===== config.mk =====
export PLATFORM = asap7
export DESIGN_NAME = bram_fifo_ctrl
export DESIGN_NICKNAME = d
export VERILOG_FILES = /design/src/rtl/fifo_pkg.sv /design/src/rtl/fifo_ptr_wrap.sv /design/src/rtl/bram_fifo_ctrl.sv
export SDC_FILE = /design/constraint.sdc
export NUM_CORES = 1
export LEC_CHECK = 0
export BUFFER_PORTS_ARGS = -buffer_cell BUFx3_ASAP7_75t_R
export CAP_MARGIN = 10
export CORE_MARGIN = 0.75
export CORE_UTILIZATION = 40
export CORNER = TC
export DETAILED_ROUTE_END_ITERATION = 16
export PLACE_DENSITY_LB_ADDON = 0.3
export SLEW_MARGIN = 20
export SYNTH_ARGS = -nofsm -noshare
export SYNTH_HDL_FRONTEND = slang
export SYNTH_HIERARCHICAL = 1
export SYNTH_MINIMUM_KEEP_SIZE = 0
export SYNTH_SLANG_ARGS = --single-unit

===== constraint.sdc =====
# times in ps, capacitances in fF
create_clock -name clk -period 351 [get_ports clk]
set_input_delay 0 -clock clk [delete_from_list [all_inputs] [get_ports clk]]
set_output_delay 0 -clock clk [all_outputs]
set_load 2 [all_outputs]

===== src/rtl/fifo_pkg.sv =====
// Shared defaults and op-type encoding for the block-RAM FIFO controller.
package fifo_pkg;

  localparam int DEF_DATA_WIDTH    = 4;
  localparam int DEF_ADDRESS_WIDTH = 4;
  localparam int DEF_DEPTH         = 11;

  // The storage RAM runs at most one operation per cycle, so one code covers it.
  typedef enum logic [1:0] {
    OP_IDLE = 2'd0,
    OP_WR   = 2'd1,
    OP_RD   = 2'd2
  } op_e;

endpackage


===== src/rtl/fifo_ptr_wrap.sv =====
// Registered FIFO pointer that advances on enable and wraps from DEPTH-1 to 0.
module fifo_ptr_wrap
  import fifo_pkg::*;
#(
  parameter int WIDTH = DEF_ADDRESS_WIDTH,
  parameter int DEPTH = DEF_DEPTH
) (
  input  logic             clk,
  input  logic             rst,
  input  logic             en_i,
  output logic [WIDTH-1:0] ptr_o
);

  logic [WIDTH-1:0] ptr_q;
  logic [WIDTH-1:0] ptr_d;

  // Next pointer: modulo-DEPTH increment, so a non-power-of-two depth never reaches DEPTH.
  always_comb begin
    // NOTE: every always_comb output gets a default first, so no path can leave it unassigned and infer a latch.
    ptr_d = ptr_q;
    if (en_i) begin
      ptr_d = (ptr_q == WIDTH'(DEPTH - 1)) ? '0 : ptr_q + WIDTH'(1);
    end
  end

  // Pointer register with asynchronous reset to entry 0.
  always_ff @(posedge clk or posedge rst) begin
    // NOTE: sequential state uses non-blocking assignments so every register samples pre-edge values.
    if (rst) ptr_q <= '0;
    else     ptr_q <= ptr_d;
  end

  assign ptr_o = ptr_q;

endmodule


===== src/rtl/bram_fifo_ctrl.sv =====
// Control end of the block-RAM FIFO: arbitrates push/pop onto a single-port
// storage RAM, keeps wrap-around pointers, occupancy and flags, and returns
// read data with a one-cycle-late valid strobe.
module bram_fifo_ctrl
  import fifo_pkg::*;
#(
  parameter int DATA_WIDTH    = DEF_DATA_WIDTH,
  parameter int ADDRESS_WIDTH = DEF_ADDRESS_WIDTH,
  parameter int DEPTH         = DEF_DEPTH
) (
  input  logic                     clk,
  input  logic                     rst,
  input  logic                     push,
  input  logic [DATA_WIDTH-1:0]    push_data,
  output logic                     push_ready,
  input  logic                     pop,
  output logic                     pop_ready,
  output logic                     pop_valid,
  output logic [DATA_WIDTH-1:0]    pop_data,
  output logic                     full,
  output logic                     empty,
  output logic [ADDRESS_WIDTH-1:0] count,
  output logic                     ram_cs,
  output logic                     ram_we,
  output logic                     ram_oe,
  output logic [ADDRESS_WIDTH-1:0] ram_addr_wr,
  output logic [ADDRESS_WIDTH-1:0] ram_addr_rd,
  output logic [DATA_WIDTH-1:0]    ram_din,
  input  logic [DATA_WIDTH-1:0]    ram_dout
);

  logic [ADDRESS_WIDTH-1:0] wr_ptr;
  logic [ADDRESS_WIDTH-1:0] rd_ptr;
  logic [ADDRESS_WIDTH-1:0] last_rd_q;
  logic [ADDRESS_WIDTH-1:0] last_rd_d;
  logic [ADDRESS_WIDTH-1:0] count_q;
  logic [ADDRESS_WIDTH-1:0] count_d;
  logic                     pop_valid_q;
  logic                     pop_valid_d;
  logic                     pref_wr_q;   // 1: write wins the next contested cycle
  logic                     pref_wr_d;
  logic                     wr_ok;
  logic                     rd_ok;
  op_e                      op;

  assign full  = (count_q == ADDRESS_WIDTH'(DEPTH));
  assign empty = (count_q == '0);
  assign wr_ok = push & ~full;
  assign rd_ok = pop & ~empty;

  // Grant-preference register; comes out of reset favouring writes.
  always_ff @(posedge clk or posedge rst) begin
    if (rst) pref_wr_q <= 1'b1;
    else     pref_wr_q <= pref_wr_d;
  end

  // Arbitration: a lone eligible request wins; a contested cycle goes to the
  // preferred side and hands preference to the other side.
  always_comb begin
    op        = OP_IDLE;
    pref_wr_d = pref_wr_q;
    if (wr_ok && rd_ok) begin
      op        = pref_wr_q ? OP_WR : OP_RD;
      pref_wr_d = ~pref_wr_q;
    end else if (wr_ok) begin
      op = OP_WR;
    end else if (rd_ok) begin
      op = OP_RD;
    end
  end

  // RAM strobes and handshakes for the granted op. The RAM read path sources
  // its array through the write-address port, so reads drive rd_ptr on both.
  always_comb begin
    push_ready  = 1'b0;
    pop_ready   = 1'b0;
    ram_cs      = 1'b0;
    ram_we      = 1'b0;
    ram_oe      = 1'b0;
    ram_addr_wr = wr_ptr;
    ram_addr_rd = last_rd_q;
    ram_din     = push_data;
    unique case (op)
      OP_WR: begin
        push_ready = 1'b1;
        ram_cs     = 1'b1;
        ram_we     = 1'b1;
      end
      OP_RD: begin
        pop_ready   = 1'b1;
        ram_cs      = 1'b1;
        ram_oe      = 1'b1;
        ram_addr_wr = rd_ptr;
        ram_addr_rd = rd_ptr;
      end
      default: ;
    endcase
  end

  // Occupancy, last read address and read-valid bookkeeping for the granted op.
  always_comb begin
    count_d     = count_q;
    last_rd_d   = last_rd_q;
    pop_valid_d = 1'b0;
    if (op == OP_WR) begin
      count_d = count_q + ADDRESS_WIDTH'(1);
    end else if (op == OP_RD) begin
      count_d     = count_q - ADDRESS_WIDTH'(1);
      last_rd_d   = rd_ptr;
      pop_valid_d = 1'b1;
    end
  end

  // Bookkeeping registers.
  always_ff @(posedge clk or posedge rst) begin
    // NOTE: the storage RAM itself is never cleared; resetting pointers and count is what discards its contents.
    if (rst) begin
      count_q     <= '0;
      last_rd_q   <= '0;
      pop_valid_q <= 1'b0;
    end else begin
      count_q     <= count_d;
      last_rd_q   <= last_rd_d;
      pop_valid_q <= pop_valid_d;
    end
  end

  fifo_ptr_wrap #(
    .WIDTH (ADDRESS_WIDTH),
    .DEPTH (DEPTH)
  ) u_wr_ptr (
    .clk   (clk),
    .rst   (rst),
    .en_i  (op == OP_WR),
    .ptr_o (wr_ptr)
  );

  fifo_ptr_wrap #(
    .WIDTH (ADDRESS_WIDTH),
    .DEPTH (DEPTH)
  ) u_rd_ptr (
    .clk   (clk),
    .rst   (rst),
    .en_i  (op == OP_RD),
    .ptr_o (rd_ptr)
  );

  assign count     = count_q;
  assign pop_valid = pop_valid_q;
  assign pop_data  = ram_dout;

endmodule


==> out/metrics.csv <==
stage;metric;value;unit
run_status;status;complete, no violations;
logic_synthesis;asr flop ratio synth;100.0;%
layout;Layout Utilization;52.10;%
floorplanning;Die Height;7.834;um
place;IO buf count;23;
layout;most frequent cells in the layout;28 x BUFx3, 19 x INVx1, 19 x AO21x1;
logic_synthesis;Yosys warnings;34;
cts;Worst-path clk slew;31;ps
worst_hold_path;hold path depth;0;
cts;Clock Path Buffers;2;
sta;setup violators final;0;
logic_synthesis;Avg Cell Area, Syn;0.1305;um2
critical_path;Worst Path Required;351;ps
worst_hold_path;Min-Delay Path Class;in2out;
critical_path;Worst Setup EP;ram_addr_rd[3];
sta;Tcrit/Tclk final;94.50;%
global_routing;vias in the first global route;1120;
job;max-cap viol count;0;
drt;First-pass DRT Iterations;2;
global_routing;first-pass GRT wire length;501;um
drt;DRT antenna net count;0;
sta;worst-margin pin slew;96.56;ps
global_routing;largest net degree at the start of global routing;14;
sta;final hold violation count;0;
cts;CTS root buf;BUFx2;
logic_synthesis;sequential share of the synthesized area;42.51;%
critical_path;critical-path maximum fanout;13;
drt;vias;1200;
sta;max-slew violations;0;
logic_synthesis;post-synthesis cell area;16.05;um2
drt;DRT iter0 DRCs;10;
cts;total CTS buffers;3;
sta;Max Clock Freq;3015;MHz
place;Final GP Congestion;0.5080;
cts;Worst-Skew Late Latency;45;ps
logic_synthesis;Post-Syn Instances;123;
floorplanning;Core Box Area;39.23;um2
cts;CTS Sinks;18;
critical_path;critical path type;reg2out;
drt;Routed WL;300;um
logic_synthesis;flops & latches, synth;18;
floorplanning;Die X-Extent;7.834;um
layout;FILL cells;215;
critical_path;reg2reg end;u_rd_ptr/ptr_o[3]$_DFFE_PP0P_;
cts;Post-CTS Setup Repair Bufs;0;
sta;fin crit period;331.7;ps
critical_path;reg2reg start;count[0]$_DFFE_PP0P_;
critical_path;Crit path arrival time;332;ps
drt;via/cell ratio;5.714;
critical_path;register-to-register setup slack;40;ps
drt;per-cell routed wire length;1.429;um
place;post-DP HPWL;241.2;um
power;Max VDD drop;4.271;mV
cts;TritonCTS clock tree;built;
layout;ratio of cells with drive above 1 in the final layout;42.07;%
floorplanning;Rows;23;
critical_path;Startpoint Class;register;
drt;DRC viols;0;
floorplanning;initial core utilization;40.91;%
critical_path;kind of end point of the critical path;output pin;
global_routing;all-layer global routing usage;6.533;%
sta;Slew Limit Headroom;69.82;%
power;Power Dens Cells;20560;nW/um2
global_routing;global route overflow;0;
layout;Area Growth Syn to Fin;27.34;%
logic_synthesis;Most used DFF post-synth;DFFASRHQNx1;
power;Leakage;0.01376;uW
cts;H-tree depth;1;
layout;Layout Nets;178;
critical_path;Reg2Reg Depth;10;
layout;n_diodes;0;
sta;Final Skew;3.582;ps
sta;total negative slack;0;ps
layout;commonest non-fill, non-tap cell in the layout;BUFx3;
logic_synthesis;post-synthesis cell type count;27;
floorplanning;DIE AREA;61.37;um2
floorplanning;I/O Pins;40;
sta;unrepaired setup endpoints after global routing;no;
critical_path;Critical Path Start;count[0]$_DFFE_PP0P_;
-- area by class of cell --
cell class / instances / area (um2) / share of cell area (%)
timing repair buffer: 34 / 2.887 / 14.12
multi-input combinational: 63 / 6.823 / 33.38
inverter: 27 / 1.385 / 6.776
sequential: 18 / 6.823 / 33.38
clock buffer: 4 / 0.3937 / 1.926
tie: 18 / 0.7873 / 3.852
tap: 46 / 1.341 / 6.562
-- worst max-delay path, cell delays in order (launching register included) --
cell and delay (ps):
DFFASRHQNx1 68, BUFx3 27, NOR2x1 16, AO31x2 22, OR2x2 26, NAND2x2 30, INVx4 22, AND2x2 28
AO21x1 24, BUFx3 21
-- metal layers --
layer  wire length, um  vias up  share of wire (%)  global-route usage, %
M1                   -      443                  -                      -
M2                 109      665                 36                  14.29
M3                 140       66                 47                  12.24
M4                  36       20                 12                  3.083
M5                  13        6                4.3                  2.290
M6                   0        0                  0                 0.3429
M7                   0        -                  0                      0
-- Yosys cell counts (3+ instances only) --
library cell,number,area [um2]
INVx1,19,0.8311
INVx2,5,0.2916
INVx4,3,0.2624
NAND2x2,3,0.4374
BUFx2,11,0.8019
XNOR2x2,5,0.8019
AO21x1,19,1.662
OR4x1,3,0.3062
AND2x2,4,0.3499
TIEHIx1,3,0.1312
DFFASRHQNx1,18,6.823
AND3x1,7,0.6124
OA211x2,4,0.4666
-- logic make-up after synthesis --
family	Yosys count	synth area share, %
AO/OA/AOI/OAI	31	19.53
XOR/XNOR	6	6.085
adder cells (fa/ha/maj)	1	1.272
buffers and inverters	39	14.17
flip-flops	18	42.51
other	3	0.8174
AND/OR/NAND/NOR	25	15.62
-- power breakdown --
group | internal, uW | total [uW] | switching [uW]
Sequential | 106 | 135 | 29.2
Clock | 18.3 | 37.0 | 18.7
Combinational | 128 | 248 | 121
Total | 252 | 420 | 169
-- what timing repair did --
action | in CTS | in global routing
hold buffers | 6 | 0
gates resized for setup | 0 | 0
hold endpoints to repair | 20 | 0
-- registers in the layout, summed over array words and instances (netlist names) --
register        count
count               4
pref_wr_q           1
last_rd_q           4
pop_valid           1
u_wr_ptr/ptr_o      4
u_rd_ptr/ptr_o      4
-- through the flow --
step | cells | setup WS (ps) | total power, uW | hold slack, ps | instance area, um2
floorplan | 138 | 1.594 | 312.8 | -12.55 | 16.71
global placement | 200 | 45.47 | 379.8 | 0.04118 | 19.61
detailed placement | 200 | 41.13 | 383.7 | 0.04118 | 19.61
CTS | 210 | 19.05 | 421.7 | 0.04118 | 20.44
global route | 210 | 5.145 | 437.8 | 0.06159 | 20.44
finish | 210 | 19.29 | 420.4 | 0.04090 | 20.44
-- worst min-delay path by stage --
stage                       from                       endpoint  slack [ps]
floorplan                    rst  u_rd_ptr/ptr_o[0]$_DFFE_PP0P_         -13
global placement    push_data[1]                     ram_din[1]        0.04
detailed placement  push_data[1]                     ram_din[1]        0.04
CTS                 push_data[1]                     ram_din[1]        0.04
global route        push_data[2]                     ram_din[2]        0.06
finish              push_data[3]                     ram_din[3]        0.04
Note: power is estimated with default switching activity, not from simulation.
